[config.mk]
export PLATFORM = asap7
export DESIGN_NAME = ram_test_cfg_slave
export DESIGN_NICKNAME = d
export VERILOG_FILES = /design/src/rtl/ram_test_pkg.sv /design/src/rtl/axil_wr_hold.sv /design/src/rtl/ram_test_cfg_slave.sv
export SDC_FILE = /design/constraint.sdc
export NUM_CORES = 1
export LEC_CHECK = 0
export ABC_AREA = 0
export BUFFER_PORTS_ARGS = -buffer_cell BUFx3_ASAP7_75t_R
export CORE_MARGIN = 2.5
export CORE_UTILIZATION = 47
export CORNER = WC
export CTS_CLUSTER_DIAMETER = 5
export DETAILED_ROUTE_END_ITERATION = 10
export PLACE_DENSITY = 0.79
export SYNTH_ARGS = -nofsm -noshare
export SYNTH_HDL_FRONTEND = slang
export SYNTH_SLANG_ARGS = --single-unit
[constraint.sdc]
# times in ps, capacitances in fF
create_clock -name clk_i -period 420 [get_ports clk_i]
set_input_delay 42 -clock clk_i [delete_from_list [all_inputs] [get_ports clk_i]]
set_output_delay 42 -clock clk_i [all_outputs]
set_load 3 [all_outputs]
[src/rtl/ram_test_pkg.sv]
// Shared definitions for the RAM test engine configuration slave.
// Holds the register offsets, the CFG field layout and the AXI write
// response encodings used by the slave and its write-holding sub-module.
package ram_test_pkg;

  localparam logic [7:0] REG_CFG     = 8'h00;
  localparam logic [7:0] REG_BASE    = 8'h04;
  localparam logic [7:0] REG_END     = 8'h08;
  localparam logic [7:0] REG_STS     = 8'h0C;
  localparam logic [7:0] REG_CURRENT = 8'h10;
  localparam logic [7:0] REG_WRITE   = 8'h14;
  localparam logic [7:0] REG_TIME    = 8'h18;
  localparam logic [7:0] REG_ERRORS  = 8'h1C;
  localparam logic [7:0] REG_LAST    = 8'h20;

  localparam int CFG_BURST_LSB     = 28;
  localparam int CFG_BURST_W       = 4;
  localparam int CFG_READ_BIT      = 8;
  localparam int CFG_RND_DELAY_BIT = 7;
  localparam int CFG_USER_BIT      = 3;
  localparam int CFG_INCR_BIT      = 2;
  localparam int CFG_ONES_BIT      = 1;
  localparam int CFG_ZERO_BIT      = 0;

  // Cycles a start request stays pending while the engine has not yet
  // reported busy.
  localparam int START_TIMEOUT = 4;

  typedef enum logic [1:0] {
    RESP_OKAY   = 2'b00,
    RESP_SLVERR = 2'b10
  } resp_e;

  // Implemented CFG bits; everything else is forced to zero.
  function automatic logic [31:0] cfg_mask();
    logic [31:0] m;
    m = '0;
    for (int i = 0; i < CFG_BURST_W; i++) m[CFG_BURST_LSB + i] = 1'b1;
    m[CFG_READ_BIT]      = 1'b1;
    m[CFG_RND_DELAY_BIT] = 1'b1;
    m[CFG_USER_BIT]      = 1'b1;
    m[CFG_INCR_BIT]      = 1'b1;
    m[CFG_ONES_BIT]      = 1'b1;
    m[CFG_ZERO_BIT]      = 1'b1;
    return m;
  endfunction

endpackage

[src/rtl/axil_wr_hold.sv]
// AXI4-Lite write-side front end: accepts AW and W independently into
// 1-deep holding registers, signals a commit in the cycle both are held,
// then raises BVALID with the response chosen by the register bank.
// Ports: clk_i/rst_ni, AW/W/B handshakes, commit_resp (response for the
// write being committed), commit strobe plus held address/data/strobes.
module axil_wr_hold
  import ram_test_pkg::*;
(
  input  logic        clk_i,
  input  logic        rst_ni,
  input  logic        awvalid,
  input  logic [7:0]  awaddr,
  output logic        awready,
  input  logic        wvalid,
  input  logic [31:0] wdata,
  input  logic [3:0]  wstrb,
  output logic        wready,
  output logic        bvalid,
  input  logic        bready,
  output logic [1:0]  bresp,
  input  resp_e       commit_resp,
  output logic        commit,
  output logic [7:0]  commit_addr,
  output logic [31:0] commit_data,
  output logic [3:0]  commit_strb
);

  logic        aw_held;
  logic        w_held;
  logic [7:0]  aw_addr_q;
  logic [31:0] w_data_q;
  logic [3:0]  w_strb_q;
  logic        bvalid_q;
  resp_e       bresp_q;

  // Readies are gated by reset so nothing is accepted while held in reset.
  assign awready     = rst_ni && !aw_held && !bvalid_q;
  assign wready      = rst_ni && !w_held && !bvalid_q;
  assign commit      = aw_held && w_held;
  assign commit_addr = aw_addr_q;
  assign commit_data = w_data_q;
  assign commit_strb = w_strb_q;
  assign bvalid      = bvalid_q;
  assign bresp       = bresp_q;

  always_ff @(posedge clk_i or negedge rst_ni) begin
    if (!rst_ni) begin
      aw_held   <= 1'b0;
      w_held    <= 1'b0;
      aw_addr_q <= '0;
      w_data_q  <= '0;
      w_strb_q  <= '0;
      bvalid_q  <= 1'b0;
      bresp_q   <= RESP_OKAY;
    end else if (commit) begin
      aw_held  <= 1'b0;
      w_held   <= 1'b0;
      bvalid_q <= 1'b1;
      bresp_q  <= commit_resp;
    end else begin
      if (awvalid && awready) begin
        aw_held   <= 1'b1;
        aw_addr_q <= awaddr;
      end
      if (wvalid && wready) begin
        w_held   <= 1'b1;
        w_data_q <= wdata;
        w_strb_q <= wstrb;
      end
      if (bvalid_q && bready) bvalid_q <= 1'b0;
    end
  end

endmodule

[src/rtl/ram_test_cfg_slave.sv]
// AXI4-Lite configuration/status register bank for the RAM test engine.
// Holds CFG/BASE/END/WRITE, pulses start_o on an accepted CFG write and
// returns live engine status on reads.
// Ports: clk_i/rst_ni, AXI-Lite cfg_* write and read channels, engine
// status inputs (busy_i, current_i, cycles_i, errors_i, last_rd_i),
// register outputs (cfg_o, base_o, end_o, pattern_o) and start_o.
module ram_test_cfg_slave
  import ram_test_pkg::*;
#(
  parameter logic [31:0] BASE_RESET  = 32'h0,
  parameter logic [31:0] END_RESET   = 32'h0,
  parameter logic [31:0] WRITE_RESET = 32'h0
) (
  input  logic        clk_i,
  input  logic        rst_ni,
  input  logic        cfg_awvalid_i,
  output logic        cfg_awready_o,
  input  logic [31:0] cfg_awaddr_i,
  input  logic        cfg_wvalid_i,
  output logic        cfg_wready_o,
  input  logic [31:0] cfg_wdata_i,
  input  logic [3:0]  cfg_wstrb_i,
  output logic        cfg_bvalid_o,
  input  logic        cfg_bready_i,
  output logic [1:0]  cfg_bresp_o,
  input  logic        cfg_arvalid_i,
  output logic        cfg_arready_o,
  input  logic [31:0] cfg_araddr_i,
  output logic        cfg_rvalid_o,
  input  logic        cfg_rready_i,
  output logic [31:0] cfg_rdata_o,
  output logic [1:0]  cfg_rresp_o,
  input  logic        busy_i,
  input  logic [31:0] current_i,
  input  logic [31:0] cycles_i,
  input  logic [31:0] errors_i,
  input  logic [31:0] last_rd_i,
  output logic [31:0] cfg_o,
  output logic [31:0] base_o,
  output logic [31:0] end_o,
  output logic [31:0] pattern_o,
  output logic        start_o
);

  localparam logic [31:0] CFG_MASK = cfg_mask();

  function automatic logic [31:0] byte_merge(input logic [31:0] old_v,
                                             input logic [31:0] new_v,
                                             input logic [3:0]  strb);
    logic [31:0] r;
    r = old_v;
    for (int b = 0; b < 4; b++)
      if (strb[b]) r[8*b +: 8] = new_v[8*b +: 8];
    return r;
  endfunction

  logic        commit;
  logic [7:0]  wr_addr;
  logic [31:0] wr_data;
  logic [3:0]  wr_strb;
  resp_e       commit_resp;

  logic [31:0] cfg_q, base_q, end_q, pattern_q;
  logic        start_q, start_pending;
  logic [1:0]  pend_cnt;
  logic        rvalid_q;
  logic [31:0] rdata_q, rd_mux;
  logic        cfg_wr_hit, cfg_blocked;
  logic        unused_addr;

  assign unused_addr = ^{cfg_awaddr_i[31:8], cfg_araddr_i[31:8]};

  axil_wr_hold u_wr_hold (
    .clk_i       (clk_i),
    .rst_ni      (rst_ni),
    .awvalid     (cfg_awvalid_i),
    .awaddr      (cfg_awaddr_i[7:0]),
    .awready     (cfg_awready_o),
    .wvalid      (cfg_wvalid_i),
    .wdata       (cfg_wdata_i),
    .wstrb       (cfg_wstrb_i),
    .wready      (cfg_wready_o),
    .bvalid      (cfg_bvalid_o),
    .bready      (cfg_bready_i),
    .bresp       (cfg_bresp_o),
    .commit_resp (commit_resp),
    .commit      (commit),
    .commit_addr (wr_addr),
    .commit_data (wr_data),
    .commit_strb (wr_strb)
  );

  // A CFG write with no strobes is a no-op and never starts the engine.
  assign cfg_wr_hit  = commit && (wr_addr == REG_CFG) && (wr_strb != 4'b0);
  assign cfg_blocked = busy_i || start_pending;
  assign commit_resp = (cfg_wr_hit && cfg_blocked) ? RESP_SLVERR : RESP_OKAY;

  always_ff @(posedge clk_i or negedge rst_ni) begin
    if (!rst_ni) begin
      cfg_q     <= '0;
      base_q    <= BASE_RESET;
      end_q     <= END_RESET;
      pattern_q <= WRITE_RESET;
    end else if (commit && wr_strb != 4'b0) begin
      case (wr_addr)
        REG_CFG:   if (!cfg_blocked) cfg_q <= byte_merge(cfg_q, wr_data, wr_strb) & CFG_MASK;
        REG_BASE:  base_q    <= byte_merge(base_q, wr_data, wr_strb);
        REG_END:   end_q     <= byte_merge(end_q, wr_data, wr_strb);
        REG_WRITE: pattern_q <= byte_merge(pattern_q, wr_data, wr_strb);
        default:   ;
      endcase
    end
  end

  // Start handshake: pending covers the gap until the engine reports busy,
  // and gives up after START_TIMEOUT cycles if it never does.
  always_ff @(posedge clk_i or negedge rst_ni) begin
    if (!rst_ni) begin
      start_q       <= 1'b0;
      start_pending <= 1'b0;
      pend_cnt      <= '0;
    end else begin
      start_q <= cfg_wr_hit && !cfg_blocked;
      if (cfg_wr_hit && !cfg_blocked) begin
        start_pending <= 1'b1;
        pend_cnt      <= '0;
      end else if (start_pending) begin
        if (busy_i || pend_cnt == 2'(START_TIMEOUT - 1)) start_pending <= 1'b0;
        else pend_cnt <= pend_cnt + 2'd1;
      end
    end
  end

  always_comb begin
    rd_mux = '0;
    case (cfg_araddr_i[7:0])
      REG_CFG:     rd_mux = cfg_q;
      REG_BASE:    rd_mux = base_q;
      REG_END:     rd_mux = end_q;
      REG_STS:     rd_mux = {31'b0, busy_i | start_pending};
      REG_CURRENT: rd_mux = current_i;
      REG_WRITE:   rd_mux = pattern_q;
      REG_TIME:    rd_mux = cycles_i;
      REG_ERRORS:  rd_mux = errors_i;
      REG_LAST:    rd_mux = last_rd_i;
      default:     rd_mux = '0;
    endcase
  end

  assign cfg_arready_o = rst_ni && !rvalid_q;

  // Read data is captured at AR accept, so a same-cycle write commit to the
  // same register is not yet visible.
  always_ff @(posedge clk_i or negedge rst_ni) begin
    if (!rst_ni) begin
      rvalid_q <= 1'b0;
      rdata_q  <= '0;
    end else if (cfg_arvalid_i && cfg_arready_o) begin
      rvalid_q <= 1'b1;
      rdata_q  <= rd_mux;
    end else if (rvalid_q && cfg_rready_i) begin
      rvalid_q <= 1'b0;
    end
  end

  assign cfg_rvalid_o = rvalid_q;
  assign cfg_rdata_o  = rdata_q;
  assign cfg_rresp_o  = RESP_OKAY;
  assign cfg_o        = cfg_q;
  assign base_o       = base_q;
  assign end_o        = end_q;
  assign pattern_o    = pattern_q;
  assign start_o      = start_q;

endmodule

==> impl_metrics.py, run 1 <==
metrics = {
    "run_status": {
        "status": "complete, but fails checks",
        "failing_checks": "negative setup slack",
    },
    "timing": {
        "maxClockFrequency_mhz": 2340,
        "relSlewSlack": 0.325,
        "hold_violations": 0,
        "rsz0062_at_grt": "yes",
        "hold_ws_ps": 7.47,
        "final_period_minus_worst_setup_slack_ps": 428,
        "tightestPinTransition_ps": 216,
        "setup-violations-final": 18,
        "max_slew_vio_count": 0,
        "crit_share_post_route": 1.02,
        "post-route-worst-setup-slack_ps": -7.69,
        "fin_skew_ps": 10.7,
    },
    "floorplan": {
        "io-pin-count": 406,
        "floorplan.core_area_um2": 312,
        "die_area_um2": 521,
        "fp-row-count": 65,
        "die-width_um": 22.8,
        "chipHeight_um": 22.8,
        "starting_density_of_the_core": 0.479,
    },
    "clock_tree": {
        "latest_clock_arrival_within_the_worst_skew_pair_ps": 132,
        "clockBufferDepth": 2,
        "clock_sink_count": 191,
        "clk_pin_slew_ps": 29,
        "htreeDepth": 4,
        "tritoncts.num_buffers": 17,
        "cts_tree": "done",
        "ctsRootBufferMaster": "BUFx4_ASAP7_75t_R",
    },
    "placed_design": {
        "gpl.final_weighted_congestion": 0.595,
        "dp_hpwl_um": 4200,
        "io_buffer_count": 332,
        "dp_cells": 1640,
    },
    "power_and_ir_drop": {
        "power_density_mw_per_mm2": 7400,
        "power.leakage_nw": 2500,
        "ir_drop_v": 0.00287,
    },
    "setup_path": {
        "timing.critical_path.max_delay_family": "simple AND/OR/NAND/NOR gates",
        "timing.critical_path.slowest_cell_delay_ps": 94,
        "critical_path_buf_inv_count": 0,
        "critical_path_cell_count": 5,
        "ff2ff_setup_slack_ps": -8,
        "critPathArrivalTime_ps": 521,
        "length_in_cells_of_the_worst_reg_to_reg_path": 5,
        "critical_path.endpoint_type": "flip-flop",
        "cp_common_cell": "OR4x2_ASAP7_75t_R",
        "crit_path_max_fanout": 8,
        "worstSetupPathType": "flip-flop to flip-flop",
        "worst_ep_required_time_ps": 513,
        "crit_chain": "OR2x2, OR4x2, OR4x2, AND2x2, AOI21x1",
        "cp_slowest_cell": "OR4x2_ASAP7_75t_R",
        "worstSetupStartpointType": "flip-flop",
    },
    "hold_path": {
        "hold_class": "input pin to flip-flop",
        "holdPathStages": 4,
    },
    "synth": {
        "synthesized_area_divided_by_synthesized_cell_count_um2": 0.149,
        "post_synth_xor_area_fraction": 0,
        "synth_cell_types": 39,
        "synth_compound_area_frac": 0.271,
        "synth_adder_area_share": 0,
        "mappedNetlistArea_um2": 149,
        "synth_warnings": 1,
        "netlist_instances": 1000,
        "share_of_synthesized_cell_area_in_and_or_nand_and_nor_gates": 0.153,
        "synth_async_sr_flop_share": 1.00,
        "ys_ff_latch": 191,
        "combinational_family_with_the_most_area_after_synthesis": "compound AO/OA/AOI/OAI gates",
        "yosys_most_used_dff": "DFFASRHQNx1_ASAP7_75t_R",
        "ys_seq_area_frac": 0.485,
    },
    "final_layout": {
        "fin_util": 0.678,
        "nFillCells": 1556,
        "layout.cells.most_common_list": "BUFx3_ASAP7_75t_R, BUFx2_ASAP7_75t_R, DFFASRHQNx1_ASAP7_75t_R, TIEHIx1_ASAP7_75t_R, INVx1_ASAP7_75t_R",
        "ant_cells": 0,
        "fin_cells": 1886,
        "final_common_cell": "BUFx3_ASAP7_75t_R",
        "synthToLayoutAreaGrowth_pct": 41.5,
        "layout-drive-gt1-share": 0.491,
        "final_net_count": 1979,
    },
    "route": {
        "routed_via_density": 7.25,
        "wirelength_um": 5360,
        "detail_route.wirelength.m2_um": 1680,
        "post_drt_wl_per_cell_um": 2.84,
        "number_of_nets_with_antenna_violations_after_detailed_routing": 0,
        "drt-initial-drc-count": 339,
        "detailroute.wirelength.m4_um": 789,
        "detailroute.via_count": 13700,
        "drcViolationCount": 0,
        "m3WireLength_um": 2430,
        "drt-pass1-iter-count": 4,
    },
    "global_route": {
        "grt_pass1_wl_um": 7690,
        "grt_use_total": 0.119,
        "first_global_vias": 12400,
        "pin_count_of_the_biggest_net_entering_global_routing": 73,
        "global_route.overflow_total": 0,
    },
    "job": {
        "max-cap-violations": 0,
    },
}
-- area by class of cell --
cell class	count	area (um^2)	share of cell area
sequential	191	72.4	0.343
multi-input combinational	568	63.6	0.301
timing repair buffer	593	49.0	0.232
tie	216	9.45	0.0447
inverter	156	6.82	0.0323
tap	130	3.79	0.0179
clock buffer	17	3.37	0.0159
clock inverter	15	2.78	0.0132
-- per-stage QoR --
step	setup WS, ps	total power [mW]	TNS (ps)	instance area [um^2]
6_report	-7.69	1.56	-88.1	211
5_1_grt	-15.4	1.61	-434	211
4_1_cts	-7.92	1.55	-51.6	210
3_3_place_gp	-4.02	1.17	-23.4	189
2_1_floorplan	-2.24	0.985	-10.2	159
3_5_place_dp	-6.47	1.18	-99.1	189
-- worst paths after layout --
path,startpoint,to
max,u_wr_hold.aw_held,end_o[27]
min,current_i[2],cfg_rdata_o[2]
max reg2reg,u_wr_hold.aw_held,end_o[27]
min reg2reg,pend_cnt[0],pend_cnt[0]
max in group asynchronous,rst_ni,cfg_rdata_o[10]
min in group asynchronous,rst_ni,u_wr_hold.commit_data[24]
-- worst min-delay path: stages --
cell                delay (ps)
BUFx3_ASAP7_75t_R           21
AO32x1_ASAP7_75t_R          33
AO32x1_ASAP7_75t_R          30
OA31x2_ASAP7_75t_R          36
-- routing by layer --
metal | GRT usage | share of wire | up-vias
M7 | 0 | 0 | -
M6 | 0 | 0 | 4
M5 | 0.0623 | 0.085 | 4
M4 | 0.0408 | 0.15 | 294
M3 | 0.226 | 0.45 | 1441
M2 | 0.256 | 0.31 | 7222
M1 | - | - | 4703
-- cell families (layout without fill, tap and decap cells) --
kind of cell           Yosys count  in the layout
AOI/OAI and AO/OA              321            321
and+or+nand+nor                246            247
buffers and inverters          240            781
DFF                            191            191
other                            2            216
-- sequential cells by signal (all words and copies together), names as in the netlist --
signal                 flops
base_o                    32
u_wr_hold.commit_data     32
u_wr_hold.aw_held          1
u_wr_hold.bvalid           1
pend_cnt                   2
u_wr_hold.w_held           1
end_o                     32
u_wr_hold.bresp            1
u_wr_hold.commit_addr      8
cfg_rdata_o               32
pattern_o                 32
start_o                    1
cfg_o                     10
start_pending              1
u_wr_hold.commit_strb      4
cfg_rvalid_o               1
-- repair_timing --
item / 4_1_cts / 5_1_grt
endpoints found under the setup margin: 48 / 94
endpoints found under the hold margin: 123 / 5
setup buffers: 2 / 1
hold buffers: 203 / 7
pin swaps: 4 / 9
gates cloned: 0 / 1
resized for setup: 5 / 9
-- power by group --
group	leakage, nW	internal [mW]	switching, mW
sequential	406	0.488	0.120
clock	101	0.153	0.182
combinational	2000	0.308	0.311
-- cell usage after synthesis, types with 7 or more instances --
cell type	number	share of area
AND2x2_ASAP7_75t_R	121	0.071
AND3x1_ASAP7_75t_R	8	0.0047
AO21x1_ASAP7_75t_R	54	0.032
AO221x1_ASAP7_75t_R	33	0.032
AO222x2_ASAP7_75t_R	31	0.036
AO22x1_ASAP7_75t_R	20	0.018
AO32x1_ASAP7_75t_R	33	0.026
AOI21x1_ASAP7_75t_R	103	0.080
BUFx2_ASAP7_75t_R	73	0.036
BUFx3_ASAP7_75t_R	7	0.0041
DFFASRHQNx1_ASAP7_75t_R	191	0.49
INVx1_ASAP7_75t_R	156	0.046
NAND2x1_ASAP7_75t_R	7	0.0041
NOR2x1_ASAP7_75t_R	52	0.030
NOR2x2_ASAP7_75t_R	8	0.0078
OA21x2_ASAP7_75t_R	9	0.0062
OA22x2_ASAP7_75t_R	21	0.021
OA31x2_ASAP7_75t_R	10	0.015
OR2x2_ASAP7_75t_R	14	0.0082
OR3x1_ASAP7_75t_R	11	0.0064
No activity file was read; power rests on OpenSTA's default activity.
==> run 2, diff against run 1 <==
- BUFFER_PORTS_ARGS: -buffer_cell BUFx3_ASAP7_75t_R -> -buffer_cell BUFx2_ASAP7_75t_R
==> impl_metrics.py, run 2 (synthesis gave the netlist of run 1 again) <==
metrics = {
    "hold_path": {
        "hold_class": "input pin to flip-flop",
    },
    "job": {
        "max-cap-violations": 0,
    },
    "timing": {
        "rsz0062_at_grt": "yes",
        "hold_ws_ps": 6.20,
        "maxClockFrequency_mhz": 2300,
        "setup-violations-final": 45,
        "max_slew_vio_count": 0,
        "fin_skew_ps": 12.9,
        "post-route-worst-setup-slack_ps": -15.2,
        "hold_violations": 0,
        "final_period_minus_worst_setup_slack_ps": 435,
        "crit_share_post_route": 1.04,
        "tightestPinTransition_ps": 265,
        "relSlewSlack": 0.171,
    },
    "setup_path": {
        "worstSetupStartpointType": "flip-flop",
        "r2r-end": "end_o[29]",
        "timing.critical_path.to": "end_o[29]",
        "worst_ep_required_time_ps": 512,
        "critical_path.endpoint_type": "flip-flop",
        "ff2ff_setup_slack_ps": -15,
        "crit_path_max_fanout": 8,
        "worstSetupStartpoint": "u_wr_hold.commit_strb[3]",
        "worst_r2r_start": "u_wr_hold.commit_strb[3]",
        "length_in_cells_of_the_worst_reg_to_reg_path": 5,
        "critPathArrivalTime_ps": 528,
        "worstSetupPathType": "flip-flop to flip-flop",
    },
    "floorplan": {
        "die-width_um": 22.8,
        "io-pin-count": 406,
        "starting_density_of_the_core": 0.479,
        "chipHeight_um": 22.8,
        "fp-row-count": 65,
        "floorplan.core_area_um2": 312,
        "die_area_um2": 521,
    },
    "final_layout": {
        "fin_util": 0.662,
        "synthToLayoutAreaGrowth_pct": 38.2,
        "layout-drive-gt1-share": 0.486,
        "final_common_cell": "BUFx2_ASAP7_75t_R",
        "regArea_um2": 72.4,
        "final_net_count": 1962,
        "layout.cells.most_common_list": "BUFx2_ASAP7_75t_R, DFFASRHQNx1_ASAP7_75t_R, TIEHIx1_ASAP7_75t_R",
        "multi_input_comb_area_um2": 64.2,
        "ant_cells": 0,
        "postLayoutCellArea_um2": 206,
        "nFillCells": 1580,
    },
    "global_route": {
        "first_global_vias": 12200,
        "pin_count_of_the_biggest_net_entering_global_routing": 74,
        "grt_use_total": 0.118,
        "grt_pass1_wl_um": 7620,
        "global_route.overflow_total": 0,
    },
    "route": {
        "detail_route.wirelength.m2_um": 1660,
        "wirelength_um": 5350,
        "detailroute.via_count": 13700,
        "post_drt_wl_per_cell_um": 2.86,
        "drt-initial-drc-count": 421,
        "m3WireLength_um": 2480,
        "drcViolationCount": 0,
        "number_of_nets_with_antenna_violations_after_detailed_routing": 0,
        "drt-pass1-iter-count": 4,
        "routed_via_density": 7.30,
        "detailroute.wirelength.m4_um": 824,
    },
    "clock_tree": {
        "clockBufferDepth": 2,
        "clock_sink_count": 191,
        "latest_clock_arrival_within_the_worst_skew_pair_ps": 133,
        "cts_tree": "done",
        "htreeDepth": 4,
        "ctsRootBufferMaster": "BUFx4_ASAP7_75t_R",
        "tritoncts.num_buffers": 17,
        "clk_pin_slew_ps": 30,
    },
    "placed_design": {
        "gpl.final_weighted_congestion": 0.595,
        "dp_hpwl_um": 4170,
        "io_buffer_count": 332,
        "place_area_um2": 184,
    },
    "power_and_ir_drop": {
        "power_density_mw_per_mm2": 7550,
        "ir_drop_v": 0.00302,
        "post-layout-total-power_mw": 1.56,
        "power.leakage_nw": 2280,
    },
    "run_status": {
        "status": "complete, but fails checks",
        "failing_checks": "negative setup slack",
    },
}
-- run 2: cell count changes in the layout (fill, tap and decap cells not counted), moves of 2 or more --
cell,previous run,this run
INVx3_ASAP7_75t_R,1,3
NOR2x1_ASAP7_75t_R,52,49
AND3x1_ASAP7_75t_R,5,8
BUFx3_ASAP7_75t_R,341,11
AND2x4_ASAP7_75t_R,0,6
BUFx2_ASAP7_75t_R,240,552
CKINVDCx5p33_ASAP7_75t_R,1,3
AND2x2_ASAP7_75t_R,121,115
AND3x2_ASAP7_75t_R,4,1
NOR2x2_ASAP7_75t_R,8,11
INVx4_ASAP7_75t_R,2,0
-- run 2: final cells by class --
| class | count | share of cell area |
|---|---|---|
| Clock buffer | 17 | 0.0163 |
| Clock inverter | 15 | 0.0164 |
| Inverter | 156 | 0.0331 |
| Multi-Input combinational cell | 569 | 0.311 |
| Sequential cell | 191 | 0.351 |
| Tap cell | 130 | 0.0184 |
| Tie cell | 216 | 0.0458 |
| Timing Repair Buffer | 575 | 0.208 |
-- run 2: repair_timing --
action                                 in CTS  in global routing
hold buffers                              192                  3
setup buffers                               1                  0
gates resized for setup                     5                 22
pin swaps                                   6                 16
endpoints found under the hold margin     110                  3
setup endpoints to repair                  58                112
gates cloned                                0                  2
-- run 2: how the worst min path moves through the flow --
stage	end	depth (start not counted)	start
2_1_floorplan	base_o[0]	0	rst_ni
3_3_place_gp	end_o[31]	1	rst_ni
3_5_place_dp	end_o[31]	1	rst_ni
4_1_cts	cfg_rdata_o[29]	4	cycles_i[29]
5_1_grt	cfg_rdata_o[20]	4	last_rd_i[20]
6_report	cfg_rdata_o[20]	4	last_rd_i[20]
-- run 2: critical path: stages (launching register included) --
cell,delay (ps)
DFFASRHQNx1_ASAP7_75t_R,104
AND4x2_ASAP7_75t_R,42
OR4x2_ASAP7_75t_R,88
OR4x2_ASAP7_75t_R,95
AND2x2_ASAP7_75t_R,47
AOI21x1_ASAP7_75t_R,18
-- run 2: metrics by stage --
| stage | cells | setup WS [ps] | TNS (ps) |
|---|---|---|---|
| 2_1_floorplan | 1214 | -2.24 | -10.2 |
| 4_1_cts | 1864 | -10.0 | -71.9 |
| 6_report | 1869 | -15.2 | -281 |
| 3_3_place_gp | 1639 | -3.71 | -19.5 |
| 5_1_grt | 1869 | -19.3 | -530 |
| 3_5_place_dp | 1639 | -10.8 | -176 |
-- run 2: where the power goes --
group | internal, mW | switching [mW]
clock network | 0.153 | 0.180
logic | 0.297 | 0.316
registers | 0.488 | 0.122
-- run 2: metal layers --
metal / vias up / track usage
M2: 7249 / 0.254
M7: - / 0
M4: 271 / 0.0452
M5: 2 / 0.0529
M1: 4671 / -
M3: 1458 / 0.229
M6: 0 / 0
==> run 3, diff against run 2 <==
- SYNTH_HIERARCHICAL: default -> 1
- SYNTH_MINIMUM_KEEP_SIZE: default -> 0
==> impl_metrics.py, run 3 <==
metrics = {
    "setup_path": {
        "length_in_cells_of_the_worst_reg_to_reg_path": 6,
        "critical_path.endpoint_type": "flip-flop",
        "crit_path_max_fanout": 14,
        "worstSetupPathType": "flip-flop to flip-flop",
        "critPathArrivalTime_ps": 552,
        "worst_ep_required_time_ps": 513,
        "worstSetupStartpointType": "flip-flop",
    },
    "route": {
        "drt-initial-drc-count": 450,
        "post_drt_wl_per_cell_um": 2.74,
        "drcViolationCount": 0,
        "detailroute.via_count": 13800,
        "drt-pass1-iter-count": 6,
        "routed_via_density": 7.02,
        "number_of_nets_with_antenna_violations_after_detailed_routing": 0,
        "wirelength_um": 5400,
    },
    "power_and_ir_drop": {
        "post-layout-total-power_mw": 1.56,
        "internal-power_mw": 0.994,
        "seq_power_share": 0.364,
        "power.leakage_nw": 2460,
        "clock_power_share": 0.210,
        "power_density_mw_per_mm2": 7380,
        "comb_power_share": 0.426,
        "ir_drop_v": 0.00321,
        "power.net_switching_mw": 0.566,
        "power.switching_fraction": 0.362,
    },
    "timing": {
        "tightestPinTransition_ps": 213,
        "max_slew_vio_count": 0,
        "fin_skew_ps": 9.00,
        "rsz0062_at_grt": "yes",
        "crit_share_post_route": 1.09,
        "fin_setup_tns_ps": -1606,
        "post-route-worst-setup-slack_ps": -38.6,
        "final_period_minus_worst_setup_slack_ps": 459,
        "relSlewSlack": 0.334,
        "setup-violations-final": 71,
        "hold_violations": 0,
        "maxClockFrequency_mhz": 2180,
    },
    "global_route": {
        "first_global_vias": 12700,
        "global_route.overflow_total": 0,
        "grt_use_total": 0.119,
        "pin_count_of_the_biggest_net_entering_global_routing": 74,
        "grt_pass1_wl_um": 7740,
    },
    "synth": {
        "synth_async_sr_flop_share": 1.00,
        "synth_cell_types": 42,
        "synth_warnings": 33,
        "mappedNetlistArea_um2": 152,
        "ys_ff_latch": 192,
        "netlist_instances": 1070,
        "yosys.area.top_type": "DFFASRHQNx1_ASAP7_75t_R",
        "synthTopCellsByArea": "DFFASRHQNx1_ASAP7_75t_R, INVx1_ASAP7_75t_R, NOR2x1_ASAP7_75t_R",
        "synthMostInstantiatedCell": "INVx1_ASAP7_75t_R",
        "ys_seq_area_frac": 0.478,
        "ys_top_cells_by_count": "INVx1_ASAP7_75t_R, DFFASRHQNx1_ASAP7_75t_R, NOR2x1_ASAP7_75t_R",
        "yosys_most_used_dff": "DFFASRHQNx1_ASAP7_75t_R",
        "area_fraction_of_the_dominant_cell_type_after_synthesis": 0.478,
        "synthesized_area_divided_by_synthesized_cell_count_um2": 0.142,
    },
    "clock_tree": {
        "latest_clock_arrival_within_the_worst_skew_pair_ps": 128,
        "ctsRootBufferMaster": "BUFx4_ASAP7_75t_R",
        "clockBufferDepth": 2,
        "cts_tree": "done",
        "htreeDepth": 4,
        "clock_sink_count": 192,
        "tritoncts.num_buffers": 17,
        "clk_pin_slew_ps": 27,
    },
    "final_layout": {
        "nFillCells": 1588,
        "final_net_count": 2062,
        "ant_cells": 0,
        "final_common_cell": "BUFx2_ASAP7_75t_R",
        "layout-drive-gt1-share": 0.475,
        "layout.cells.most_common_list": "BUFx2_ASAP7_75t_R, INVx1_ASAP7_75t_R, DFFASRHQNx1_ASAP7_75t_R, TIEHIx1_ASAP7_75t_R, NOR2x1_ASAP7_75t_R",
        "synthToLayoutAreaGrowth_pct": 38.9,
    },
    "placed_design": {
        "gpl.final_weighted_congestion": 0.601,
        "dp_worst_setup_slack_ps": -52.9,
        "io_buffer_count": 333,
        "dp_hpwl_um": 4130,
    },
    "floorplan": {
        "fp-row-count": 65,
        "die_area_um2": 529,
        "die-width_um": 23.0,
        "starting_density_of_the_core": 0.484,
        "io-pin-count": 406,
        "chipHeight_um": 23.0,
        "floorplan.core_area_um2": 315,
    },
    "hold_path": {
        "holdPathStages": 5,
        "hold_class": "input pin to flip-flop",
    },
    "run_status": {
        "failing_checks": "negative setup slack",
        "status": "complete, but fails checks",
    },
    "job": {
        "max-cap-violations": 0,
    },
}
## run 3: cell count changes after synthesis, sizes merged, moves of 38 or more
cell	previous run	this run
AO21	54	92
AOI21	103	2
OA21	9	73
AND2	121	14
NAND2	7	78
INV	156	201
## run 3: area by class of cell
type | instances | area (um^2) | share of cell area
inverter | 201 | 8.81 | 0.0416
sequential | 192 | 72.8 | 0.344
clock inverter | 8 | 0.612 | 0.00289
clock buffer | 24 | 4.52 | 0.0214
tie | 217 | 9.49 | 0.0448
multi-input combinational | 581 | 64.9 | 0.307
timing repair buffer | 616 | 46.7 | 0.221
tap | 130 | 3.79 | 0.0179
## run 3: final timing paths
kind                                           from                   endpoint  slack, ps
max                        u_wr_hold/commit_addr[6]                 base_o[20]        -39
min                                     cycles_i[8]             cfg_rdata_o[8]          8
max reg2reg                u_wr_hold/commit_addr[6]                 base_o[20]        -39
min reg2reg                             pend_cnt[1]                pend_cnt[1]         90
max in group asynchronous                    rst_ni  u_wr_hold/commit_data[26]        216
min in group asynchronous                    rst_ni            cfg_rdata_o[16]         17
## run 3: routing by layer
layer,part of all wire,wire length (um),track usage
M2,0.30,1640,0.239
M3,0.46,2480,0.231
M4,0.17,899,0.0622
M5,0.069,374,0.0503
M6,0.0015,8,0
M7,0,0,0
## run 3: worst max-delay path, stage by stage, from the launching register on
cell and delay, ps:
DFFASRHQNx1_ASAP7_75t_R 89, INVx1_ASAP7_75t_R 22, OR4x2_ASAP7_75t_R 77, OR5x2_ASAP7_75t_R 105
OR2x6_ASAP7_75t_R 65, NAND2x1_ASAP7_75t_R 25, OA21x2_ASAP7_75t_R 35
## run 3: per-stage QoR
step	instances	util	area [um^2]	hold WS (ps)
floorplan	1284	-	163	13.8
global placement	1728	0.597	188	51.6
detailed placement	1728	0.597	188	51.6
CTS	1957	0.664	209	0.163
global route	1969	0.673	212	1.25
finish	1969	0.673	212	8.47
## run 3: cell families (layout without fill, tap and decap cells)
group,Yosys count,in the layout,synth area share
AND/OR/NAND/NOR,241,246,0.143
buffers and inverters,299,849,0.121
flip-flops,192,192,0.478
other,3,217,0.000861
AO/OA/AOI/OAI,335,335,0.257
## run 3: power by group through the flow
| stage | sequential, mW | combinational [mW] | clock [mW] |
|---|---|---|---|
| after global placement | 0.568 | 0.563 | 0 |
| after floorplan | 0.562 | 0.406 | 0 |
| after detailed placement | 0.569 | 0.570 | 0 |
| final | 0.569 | 0.665 | 0.329 |
| after global routing | 0.574 | 0.695 | 0.343 |
| after CTS | 0.564 | 0.649 | 0.331 |
## run 3: what timing repair did
| action | in CTS | in global routing |
|---|---|---|
| setup buffers | 14 | 2 |
| hold buffers | 178 | 10 |
| pin swaps | 7 | 7 |
| resized for setup | 31 | 31 |
| endpoints found under the setup margin | 72 | 106 |
| gates cloned | 5 | 0 |
| hold endpoints to repair | 118 | 10 |
